$ cat config.mk
export PLATFORM = ihp-sg13g2
export DESIGN_NAME = byte_decode_stream_ctrl
export DESIGN_NICKNAME = d
export VERILOG_FILES = /design/src/rtl/kyber_decode_pkg.sv /design/src/rtl/byte_decode_stream_ctrl_bit_accumulator.sv /design/src/rtl/byte_decode_stream_ctrl.sv
export SDC_FILE = /design/constraint.sdc
export NUM_CORES = 1
export LEC_CHECK = 0
export BUFFER_PORTS_ARGS = -buffer_cell sg13g2_buf_4
export CORE_ASPECT_RATIO = 0.8
export CORE_MARGIN = 30
export CORE_UTILIZATION = 56
export CTS_BUF_LIST = sg13g2_buf_8
export DETAILED_ROUTE_END_ITERATION = 10
export PLACE_DENSITY_LB_ADDON = 0.3
export SLEW_MARGIN = 25
export SYNTH_ARGS = -nofsm -noshare
export SYNTH_HDL_FRONTEND = slang
export SYNTH_SLANG_ARGS = --single-unit
$ cat constraint.sdc
create_clock -name clk -period 1.4 [get_ports clk]
set_input_delay 0.21 -clock clk [delete_from_list [all_inputs] [get_ports clk]]
set_output_delay 0.21 -clock clk [all_outputs]
set_load 0.01 [all_outputs]
$ cat src/rtl/kyber_decode_pkg.sv
// Shared types and constants for the streaming ByteDecode_d controller.
package kyber_decode_pkg;

    localparam int ELL_MAX    = 12;
    localparam int NUM_COEFFS = 256;
    localparam int ACC_W      = ELL_MAX + 7;
    localparam int BIT_CNT_W  = $clog2(ACC_W + 1);
    localparam int BYTE_CNT_W = 9;

    typedef enum logic [1:0] {
        IDLE = 2'd0,
        RUN  = 2'd1,
        DONE = 2'd2
    } state_e;

    function automatic logic [BYTE_CNT_W-1:0] bytes_for_ell(input logic [3:0] ell);
        return {ell, 5'b00000};
    endfunction

    function automatic logic ell_legal(input logic [3:0] ell);
        return (ell != 4'd0) && (ell <= 4'(ELL_MAX));
    endfunction

endpackage

$ cat src/rtl/byte_decode_stream_ctrl_bit_accumulator.sv
// LSB-first bit accumulator: bytes are pushed in above the valid bits,
// coefficients are popped from the bottom.
module bit_accumulator
    import kyber_decode_pkg::*;
(
    input  logic                 clk,
    input  logic                 rst_n,
    input  logic                 clear_i,
    input  logic                 push_i,
    input  logic [7:0]           byte_i,
    input  logic                 pop_i,
    input  logic [3:0]           ell_i,
    output logic [ELL_MAX-1:0]   coeff_o,
    output logic [BIT_CNT_W-1:0] bit_cnt_o,
    output logic                 avail_o
);

    logic [ACC_W-1:0]     acc_q, acc_d;
    logic [BIT_CNT_W-1:0] bit_cnt_q, bit_cnt_d;

    always_comb begin
        acc_d     = acc_q;
        bit_cnt_d = bit_cnt_q;
        if (clear_i) begin
            acc_d     = '0;
            bit_cnt_d = '0;
        end else if (push_i) begin
            // bit_cnt < ell <= 12 on a push, so the shifted byte always fits.
            acc_d     = acc_q | (ACC_W'(byte_i) << bit_cnt_q);
            bit_cnt_d = bit_cnt_q + BIT_CNT_W'(8);
        end else if (pop_i) begin
            acc_d     = acc_q >> ell_i;
            bit_cnt_d = bit_cnt_q - BIT_CNT_W'(ell_i);
        end
    end

    always_ff @(posedge clk or negedge rst_n) begin
        if (!rst_n) begin
            acc_q     <= '0;
            bit_cnt_q <= '0;
        end else begin
            acc_q     <= acc_d;
            bit_cnt_q <= bit_cnt_d;
        end
    end

    assign coeff_o   = acc_q[ELL_MAX-1:0];
    assign bit_cnt_o = bit_cnt_q;
    assign avail_o   = (bit_cnt_q >= BIT_CNT_W'(ell_i));

endmodule

$ cat src/rtl/byte_decode_stream_ctrl.sv
// Streaming ByteDecode_d (d = 1..12): one byte in or one d-bit coefficient
// out per cycle, 256 coefficients per polynomial.
module byte_decode_stream_ctrl
    import kyber_decode_pkg::*;
(
    input  logic               clk,
    input  logic               rst_n,
    input  logic               start,
    input  logic [3:0]         ell,
    input  logic               abort,
    input  logic               in_valid,
    input  logic [7:0]         in_byte,
    output logic               in_ready,
    output logic               out_valid,
    output logic [ELL_MAX-1:0] out_coeff,
    output logic [7:0]         out_idx,
    input  logic               out_ready,
    output logic               busy,
    output logic               done,
    output logic               err
);

    state_e                state_q, state_d;
    logic [3:0]            ell_q, ell_d;
    logic [7:0]            coeff_cnt_q, coeff_cnt_d;
    logic [BYTE_CNT_W-1:0] byte_cnt_q, byte_cnt_d;
    logic                  err_q, err_d;

    logic                  run;
    logic                  start_ok;
    logic                  abort_run;
    logic                  push;
    logic                  pop;
    logic                  avail;
    logic [ELL_MAX-1:0]    acc_coeff;
    logic [ELL_MAX-1:0]    coeff_mask;
    logic [BIT_CNT_W-1:0]  bit_cnt;

    assign run       = (state_q == RUN);
    assign start_ok  = (state_q == IDLE) && start && ell_legal(ell);
    assign abort_run = run && abort;

    // Push and pop are mutually exclusive: one needs bit_cnt < ell, the other bit_cnt >= ell.
    assign in_ready  = run && (bit_cnt < BIT_CNT_W'(ell_q)) && (byte_cnt_q < bytes_for_ell(ell_q));
    assign out_valid = run && avail;
    assign push      = in_valid && in_ready && !abort;
    assign pop       = out_valid && out_ready && !abort;

    bit_accumulator u_acc (
        .clk       (clk),
        .rst_n     (rst_n),
        .clear_i   (start_ok || abort_run),
        .push_i    (push),
        .byte_i    (in_byte),
        .pop_i     (pop),
        .ell_i     (ell_q),
        .coeff_o   (acc_coeff),
        .bit_cnt_o (bit_cnt),
        .avail_o   (avail)
    );

    for (genvar gi = 0; gi < ELL_MAX; gi++) begin : g_mask
        assign coeff_mask[gi] = (4'(gi) < ell_q);
    end

    always_comb begin
        state_d     = state_q;
        ell_d       = ell_q;
        coeff_cnt_d = coeff_cnt_q;
        byte_cnt_d  = byte_cnt_q;
        err_d       = 1'b0;
        case (state_q)
            IDLE: begin
                if (start) begin
                    if (ell_legal(ell)) begin
                        ell_d       = ell;
                        coeff_cnt_d = '0;
                        byte_cnt_d  = '0;
                        state_d     = RUN;
                    end else begin
                        err_d = 1'b1;
                    end
                end
            end
            RUN: begin
                if (abort) begin
                    coeff_cnt_d = '0;
                    byte_cnt_d  = '0;
                    state_d     = IDLE;
                end else begin
                    if (push) begin
                        byte_cnt_d = byte_cnt_q + BYTE_CNT_W'(1);
                    end
                    if (pop) begin
                        coeff_cnt_d = coeff_cnt_q + 8'd1;
                        if (coeff_cnt_q == 8'(NUM_COEFFS - 1)) begin
                            state_d = DONE;
                        end
                    end
                end
            end
            DONE: begin
                state_d = IDLE;
            end
            default: begin
                state_d = IDLE;
            end
        endcase
    end

    always_ff @(posedge clk or negedge rst_n) begin
        if (!rst_n) begin
            state_q     <= IDLE;
            ell_q       <= '0;
            coeff_cnt_q <= '0;
            byte_cnt_q  <= '0;
            err_q       <= 1'b0;
        end else begin
            state_q     <= state_d;
            ell_q       <= ell_d;
            coeff_cnt_q <= coeff_cnt_d;
            byte_cnt_q  <= byte_cnt_d;
            err_q       <= err_d;
        end
    end

    assign out_coeff = run ? (acc_coeff & coeff_mask) : '0;
    assign out_idx   = run ? coeff_cnt_q : 8'd0;
    assign busy      = run;
    assign done      = (state_q == DONE);
    assign err       = err_q;

endmodule

==> results of run 1 <==
==> routing by layer <==
metal   up-vias  routed length (µm)
Metal1     2122                   -
Metal2     2098                8960
Metal3      238                9030
Metal4       21                1220
Metal5        -                 240
==> cells by family after synthesis <==
group,count (synthesis)
simple gates,205
compound gates,118
buf+inv,66
mux,52
flops,48
xor+xnor,10
==> metrics by stage <==
step           instance area [µm²]  instances
3_3_place_gp                  8330        619
3_5_place_dp                  8330        619
4_1_cts                       9120        653
5_1_grt                       9330        655
2_1_floorplan                 7130        499
6_report                      9330        655
==> how the worst min path moves through the flow <==
stage	cells past startpoint	endpoint	start
2_1_floorplan	2	byte_cnt_q[8]	byte_cnt_q[8]
3_3_place_gp	2	byte_cnt_q[8]	byte_cnt_q[8]
3_5_place_dp	2	byte_cnt_q[8]	byte_cnt_q[8]
4_1_cts	3	state_q[1]	out_ready
5_1_grt	1	byte_cnt_q[0]	rst_n
6_report	3	state_q[1]	out_ready
==> power groups by stage <==
stage / Sequential (mW) / Combinational (mW) / Clock, mW
2_1_floorplan: 2.46 / 2.21 / 0
3_3_place_gp: 2.58 / 3.03 / 0
3_5_place_dp: 2.58 / 3.11 / 0
4_1_cts: 2.58 / 3.49 / 0.837
5_1_grt: 2.62 / 4.04 / 0.879
6_report: 2.59 / 3.81 / 0.822
==> cells in the final DEF (no fill, tap or decap), types with 11 or more instances in the layout <==
master	count
a21oi_1	20
a221oi_1	25
a22oi_1	11
and2_1	16
buf_1	103
buf_2	22
buf_4	47
buf_8	22
dfrbpq_1	47
inv_1	20
mux2_1	45
nand2_1	45
nand2_2	13
nor2_1	45
nor2b_1	11
nor3_1	11
o21ai_1	46
==> layout make-up <==
cell class / instances / area (µm²)
fillers: 537 / 3030
inverters: 23 / 131
multi-input cells: 385 / 4470
flip-flops and latches: 48 / 2350
repair buffers: 190 / 2160
clock buffers: 9 / 212
==> repair_timing <==
item | in CTS | in global routing
resized for setup | 60 | 38
setup buffers | 28 | 11
endpoints found under the setup margin | 44 | 59
pin swaps | 37 | 30
==> registers in the layout, summed over array words and instances, names as in the netlist <==
| signal | count |
|---|---|
| byte_cnt_q | 9 |
| coeff_cnt_q | 8 |
| state_q | 2 |
| u_acc.acc_q | 19 |
| u_acc.bit_cnt_o | 5 |
| ell_q | 4 |
| err | 1 |
==> worst register-to-register path: cells and delay by family (launching register included) <==
kind                   cells  stage delay, ns
muxes                      1            0.19
AOI/OAI and AO/OA          4            0.55
and+or+nand+nor            2            0.26
buffers and inverters      2            0.21
DFF                        1            0.21
==> results_dict.tcl, run 1 <==
set metrics [dict create \
    die-area_um2 29900 \
    status "finished with violations" \
    r2r_start "ell_q[0]" \
    slew_headroom 0.899 \
    initial_core_util 0.576 \
    synthXorXnorAreaFrac 0.0204 \
    grt_pass1_vias 4336 \
    total_power_mw 7.22 \
    crit_end "u_acc.acc_q[5]" \
    via_per_inst 6.84 \
    route.detailed.drc 0 \
    drv_fanout 0 \
    critPathBufInv 2 \
    max-clock-path-buffers 2 \
    cp.depth 9 \
    track_usage 0.0842 \
    skew_ns 0.00414 \
    drive_gt1_frac 0.226 \
    period_needed_ns 1.58 \
    grt_setup_unrepaired "true" \
    reg2reg_depth 9 \
    setup_violations 42 \
    syn_avg_cell_area_um2 14.3 \
    synth_most_common_cell "nand2_1" \
    vias 4479 \
    synth_comb_area_leader "simple AND/OR/NAND/NOR gates" \
    final_nets 675 \
    required_ns 1.43 \
    cp_cell_sequence "nor2b_2, a221oi_1, a221oi_1, a22oi_1, buf_4, nor2_2, buf_8, mux2_1, a221oi_1" \
    place_ws_ns -0.209 \
    cp-startpoint "ell_q[0]" \
    clkPwrFrac 0.114 \
    crit_slowest_cell "dfrbpq_2" \
    routabilityCongestion 0.542 \
    busiest_layer "Metal2" \
    synthSimpleGateAreaFrac 0.247 \
    diodes 0 \
    cts_tree "done" \
    syn_inst 499 \
    max_freq_ghz 0.634 \
    p_seq_frac 0.359 \
    peakVddDrop_uv 13600 \
    grt_overflow 0 \
    synth_fp_nets 517 \
    utilization 0.755 \
    cp_max_fo 5 \
    violations "setup timing" \
    synth.area.top_cells "dfrbpq_1 33%, mux2_1 11%, nand2_1 5.9%" \
    syn2layout_area_growth_pct 30.9 \
    grt_pass1_wl_um 29000 \
    power.internal_mw 4.67 \
    die_w_um 186 \
    tns_ns -4.55 \
    path_clk_slew_ns 0.03 \
    synth_cell_type_count 34 \
    hold-worst-slack_ns 0.219 \
    worstSetupPathType "reg2reg" \
    yosysWarnings 1 \
    hp-class "in2reg" \
    coreArea_um2 12400 \
    worstMarginPinSlew_ns 0.253 \
    hpwl_um 14400 \
    p_switching_mw 2.54 \
    pwr_density_cell_nw_per_um2 774 \
    io_buffers 42 \
    dr.pass1.iters 4 \
    synth_top_area_share 0.330 \
    drtIter0Drc 362 \
    totalWireLength_um 19500 \
    ys_ff_latch 48 \
    leakage_nw 264 \
    grtUsagemetal4 0.00146 \
    yosys.area.top_type "dfrbpq_1" \
    worstPathArrival_ns 1.61 \
    p_sw_frac 0.353 \
    use_metal3 0.145 \
    synth_compound_area_frac 0.177 \
    slew_violations 0 \
    drtAntennaViolNets 0 \
    cap_violations 0 \
    r2r_setup_slack_ns -0.18 \
    fin_crit_sh 1.13 \
    synth_commonest_cells "58 x nand2_1, 54 x nor2_1, 48 x dfrbpq_1, 46 x o21ai_1, 45 x mux2_1" \
    clk_latency_ns 0.18 \
    grt_antenna_before_repair 0 \
    hold_buffers 0 \
    synthesis.area_um2 7130 \
    ys.flop_type "dfrbpq_1" \
    yosysSeqAreaShare 0.330 \
    pwr-share-comb 0.527 \
    critical_path.most_common_cell "a221oi_1" \
    ioPinCount 43 \
    muxShareOfSynthArea 0.152 \
    htree_levels 3 \
    clockRootBuffer "buf_8" \
    hold_violations 0 \
    rows 26 \
    avgRoutedWirePerCell_um 29.7 \
    well_tap_count 0 \
    cts_sinks 48 \
    startpoint_type "register" \
    die_h_um 161 \
    crit_path_end_kind "register" \
    critical_path.max_stage_delay_ns 0.21 \
    grt_max_degree 9 \
    setup_slack_ns -0.177 \
    metal2_usage 0.194 \
    rr_endpoint "u_acc.acc_q[5]" \
    cp_top_family "compound AO/OA/AOI/OAI gates" \
    cts_buffers 9 \
]
No activity file was read; power rests on OpenSTA's default activity.
==> run 2: changes to the inputs <==
- ABC_CLOCK_PERIOD_IN_PS: unset -> 1400
- SKIP_CTS_REPAIR_TIMING: unset -> 1
==> run 2 against run 1 <==
Against the previous run:
- the flow still finishes with violations (setup timing)
- global-route usage shrank 0.51 points
- non-clock buffer count shrank 5
- sequential power is essentially flat
- register-to-register slack lost 0.04 ns
- die area is the same
- cell count shrank 0.76%
- clock power is essentially flat
- cell area shrank 1.3%
- critical path depth grew 1
- critical path type unchanged
- largest cell class unchanged
==> results_dict.tcl, run 2 (synthesis results as in run 1) <==
set metrics [dict create \
    status "finished with violations" \
    violations "setup timing" \
    setup_slack_ns -0.216 \
    diodes 0 \
    clockRootBuffer "buf_8" \
    setup_violations 43 \
    slew_headroom 0.897 \
    grt_overflow 0 \
    critical_path.most_common_cell "a221oi_1" \
    hold-worst-slack_ns 0.220 \
    via_per_inst 6.83 \
    place_ws_ns -0.209 \
    hpwl_um 14400 \
    initial_core_util 0.576 \
    crit_path_end_kind "register" \
    r2r_start "u_acc.bit_cnt_o[0]" \
    totalWireLength_um 19000 \
    worstMarginPinSlew_ns 0.259 \
    layout_common_cells "102 x buf_1, 48 x nor2_1, 47 x dfrbpq_1, 47 x buf_4, 46 x o21ai_1" \
    cp-startpoint "u_acc.bit_cnt_o[0]" \
    worstSetupPathType "reg2reg" \
    whs_path_depth 3 \
    max-clock-path-buffers 2 \
    avgRoutedWirePerCell_um 29.3 \
    drv_fanout 0 \
    hold_violations 0 \
    use_metal3 0.142 \
    htree_levels 3 \
    ioPinCount 43 \
    regMostFlops "u_acc.acc_q" \
    die_w_um 186 \
    die-area_um2 29900 \
    drtIter0Drc 424 \
    startpoint_type "register" \
    die_h_um 161 \
    route.detailed.drc 0 \
    largest_reg_flops 19 \
    syn2layout_area_growth_pct 29.2 \
    placed_area_um2 8330 \
    cap_violations 0 \
    grt_pass1_wl_um 27300 \
    rows 26 \
    layout_commonest_cell "buf_1" \
    r2r_setup_slack_ns -0.22 \
    cts_sinks 48 \
    slew_violations 0 \
    required_ns 1.43 \
    pwr_density_cell_nw_per_um2 772 \
    drive_gt1_frac 0.214 \
    metal2_usage 0.176 \
    finish.instance_area_um2 9200 \
    critical_path.max_stage_delay_ns 0.22 \
    hp-class "in2reg" \
    well_tap_count 0 \
    cp_cell_sequence "nand2b_2, a221oi_1, or3_1, a22oi_1, buf_4, buf_1, nor3_2, buf_8, nand2_2, a221oi_1" \
    crit_slowest_cell "a221oi_1" \
    critPathBufInv 3 \
    hold_end "state_q[1]" \
    grt_setup_unrepaired "true" \
    final_nets 670 \
    cts_tree "done" \
    grt_max_degree 9 \
    hold_start "out_ready" \
    max_freq_ghz 0.619 \
    fin_crit_sh 1.15 \
    cp_top_family "compound AO/OA/AOI/OAI gates" \
    leakage_nw 267 \
    top_regs "u_acc.acc_q x19, byte_cnt_q x9, coeff_cnt_q x8" \
    routabilityCongestion 0.542 \
    coreArea_um2 12400 \
    track_usage 0.0791 \
    peakVddDrop_uv 11200 \
    reg2reg_depth 10 \
    dr.pass1.iters 4 \
    cp_max_fo 6 \
    skew_ns 0.00346 \
    grt_antenna_before_repair 0 \
    vias 4442 \
    grt_pass1_vias 4214 \
    clk_latency_ns 0.18 \
    grtUsagemetal4 0.000439 \
    drtAntennaViolNets 0 \
    period_needed_ns 1.62 \
    rr_endpoint "u_acc.acc_q[6]" \
    cts_buffers 9 \
    path_clk_slew_ns 0.03 \
    io_buffers 42 \
    busiest_layer "Metal2" \
    worstPathArrival_ns 1.64 \
]
[run 2: cell count changes in the layout (fill, tap and decap cells not counted), sizes merged]
cell / before / now
buf: 199 / 194
[run 2: power by group]
group          switching [mW]  internal, mW
Combinational            1.89          1.80
Clock                   0.351         0.473
Sequential              0.263          2.33
[run 2: worst max-delay path by stage]
stage | to | slack (ns) | depth (start not counted)
2_1_floorplan | u_acc.acc_q[1] | 0.02 | 12
3_3_place_gp | u_acc.bit_cnt_o[4] | -0.07 | 10
3_5_place_dp | u_acc.acc_q[5] | -0.21 | 8
4_1_cts | in_ready | -0.25 | 7
5_1_grt | u_acc.acc_q[6] | -0.28 | 10
6_report | u_acc.acc_q[6] | -0.22 | 10
[run 2: stage by stage]
step	power, mW	util	TNS, ns	std cells
after floorplan	4.66	-	0	499
after global placement	5.60	0.674	-1.22	619
after detailed placement	5.69	0.674	-4.75	619
after CTS	6.54	0.691	-6.51	628
after global routing	7.42	0.745	-8.93	650
final	7.11	0.745	-5.43	650
[run 2: area by class of cell]
class                      count  area (µm²)
timing repair buffer         185        2060
inverter                      23         131
sequential                    48        2350
fill                         545        3160
multi-input combinational    385        4450
clock buffer                   9         212
[run 2: routing by layer]
layer	vias up	wire, µm
Metal1	2109	-
Metal2	2118	8740
Metal3	210	9090
Metal4	5	1160
Metal5	-	56
[run 2: tightest hold or removal path: stages]
cell and delay (ns):
buf_4 0.06, nand4_1 0.05, nor3_1 0.04
==> run 3: changes to the inputs <==
==> constraint.sdc (replaced) <==
create_clock -name clk -period 1.4 [get_ports clk]
set_input_delay 0.21 -clock clk [delete_from_list [all_inputs] [get_ports clk]]
set_output_delay 0.21 -clock clk [all_outputs]
set_load 0.005 [all_outputs]
==> run 3 against run 2 <==
Against the previous run:
- critical path type unchanged
- register-to-register slack improved by 0.02 ns
- cell count fell by 0.15%
- sequential share of layout area fell by 0.30 points
- the flow still finishes with violations (setup timing)
- maximum frequency rose by 1.4%
- power rose by 1.5%
- largest cell class unchanged
==> results_dict.tcl, run 3 (synthesis results as in run 1) <==
set metrics [dict create \
    status "finished with violations" \
    violations "setup timing" \
    peakVddDrop_uv 13900 \
    r2r_start "ell_q[0]" \
    regArea_um2 2360 \
    route.detailed.drc 0 \
    ioPinCount 43 \
    startpoint_type "register" \
    diodes 0 \
    pwr_density_cell_nw_per_um2 774 \
    critPathBufInv 5 \
    clockRootBuffer "buf_8" \
    well_tap_count 0 \
    rr_endpoint "u_acc.acc_q[14]" \
    setup_violations 41 \
    slew_violations 0 \
    crit_path_end_kind "register" \
    largest_reg_flops 19 \
    worstMarginPinSlew_ns 0.262 \
    cap_violations 0 \
    slew_headroom 0.896 \
    max-clock-path-buffers 2 \
    fillers 522 \
    drtAntennaViolNets 0 \
    hold_violations 0 \
    cp-startpoint "ell_q[0]" \
    place_ws_ns -0.200 \
    vias 4481 \
    leakage_nw 266 \
    grt_overflow 0 \
    multi_input_area_um2 4490 \
    drive_gt1_frac 0.245 \
    dr.pass1.iters 4 \
    final_nets 669 \
    hpwl_um 14600 \
    die-area_um2 29900 \
    avgRoutedWirePerCell_um 29.9 \
    tns_ns -4.56 \
    grt_pass1_vias 4288 \
    setup_slack_ns -0.195 \
    r2r_setup_slack_ns -0.19 \
    hp-class "in2reg" \
    grt_pass1_wl_um 27800 \
    clk_latency_ns 0.18 \
    layout_common_cells "89 x buf_1, 46 x nor2_1, 46 x o21ai_1, 46 x dfrbpq_1, 46 x buf_4" \
    drtIter0Drc 313 \
    via_per_inst 6.90 \
    totalWireLength_um 19400 \
    cp_cell_sequence "nor2b_2, o21ai_1, a221oi_1, a22oi_1, buf_4, buf_2, buf_8, or2_1, buf_4, buf_1, a21oi_1" \
    critical_path.max_stage_delay_ns 0.22 \
    skew_ns 0.00413 \
    layout_commonest_cell "buf_1" \
    regMostFlops "u_acc.acc_q" \
    die_w_um 186 \
    top_regs "u_acc.acc_q x19, byte_cnt_q x9, coeff_cnt_q x8" \
    worstPathArrival_ns 1.64 \
    initial_core_util 0.576 \
    cts_tree "done" \
    highest_layer "Metal5" \
    cts_sinks 48 \
    critical_path.most_common_cell "buf_4" \
    hold-worst-slack_ns 0.228 \
    cp_max_fo 8 \
    io_buffers 42 \
    drv_fanout 0 \
    grt_antenna_before_repair 0 \
    rows 26 \
    path_clk_slew_ns 0.03 \
    grt_max_degree 9 \
    htree_levels 3 \
    coreArea_um2 12400 \
    cp_top_family "compound AO/OA/AOI/OAI gates" \
    wl_metal3_um 9420 \
    cts_buffers 9 \
    die_h_um 161 \
    fin_crit_sh 1.14 \
    routabilityCongestion 0.541 \
    drt-metal2-wl_um 8720 \
    worstSetupPathType "reg2reg" \
    required_ns 1.45 \
    syn2layout_area_growth_pct 30.8 \
    track_usage 0.0801 \
    total_power_mw 7.21 \
    cp.depth 11 \
    crit_end "u_acc.acc_q[14]" \
    period_needed_ns 1.59 \
    max_freq_ghz 0.627 \
    reg2reg_depth 11 \
    dr_wl_metal4_um 1230 \
    crit_slowest_cell "dfrbpq_2" \
    grt_setup_unrepaired "true" \
]
-- run 3: cell types whose count changed in the layout (fill, tap and decap cells not counted), sizes merged --
cell / delta
buf: -1
-- run 3: cell type report --
class                           count  share of cell area
Timing Repair Buffer              184               0.229
Inverter                           23              0.0140
Sequential cell                    48               0.253
Multi-Input combinational cell    385               0.482
Clock buffer                        9              0.0228
-- run 3: power breakdown --
part | switching [mW] | total (mW) | internal (mW)
sequential | 0.261 | 2.59 | 2.33
combinational | 1.92 | 3.79 | 1.87
clock | 0.359 | 0.832 | 0.473
total | 2.54 | 7.21 | 4.67
-- run 3: worst min path at each step --
stage	startpoint	to	slack, ns	cells past startpoint
2_1_floorplan	byte_cnt_q[8]	byte_cnt_q[8]	0.26	2
3_3_place_gp	byte_cnt_q[8]	byte_cnt_q[8]	0.28	2
3_5_place_dp	byte_cnt_q[8]	byte_cnt_q[8]	0.27	2
4_1_cts	out_ready	state_q[1]	0.22	3
5_1_grt	out_ready	state_q[1]	0.23	3
6_report	out_ready	state_q[1]	0.23	3
-- run 3: layer usage --
metal,vias up,track usage
Metal2,2111,0.172
Metal1,2111,-
Metal3,248,0.148
Metal5,-,0
Metal4,11,0.00146
-- run 3: per-stage QoR --
stage,cells,instance area [µm²],util
2_1_floorplan,499,7130,-
3_3_place_gp,618,8330,0.674
3_5_place_dp,618,8330,0.674
4_1_cts,627,8540,0.691
5_1_grt,649,9320,0.754
6_report,649,9320,0.754
-- run 3: worst register-to-register path: stages (launching register included) --
cell and delay, ns:
dfrbpq_2 0.22, nor2b_2 0.18, o21ai_1 0.11, a221oi_1 0.21
a22oi_1 0.09, buf_4 0.11, buf_2 0.08, buf_8 0.09
or2_1 0.14, buf_4 0.09, buf_1 0.07, a21oi_1 0.08
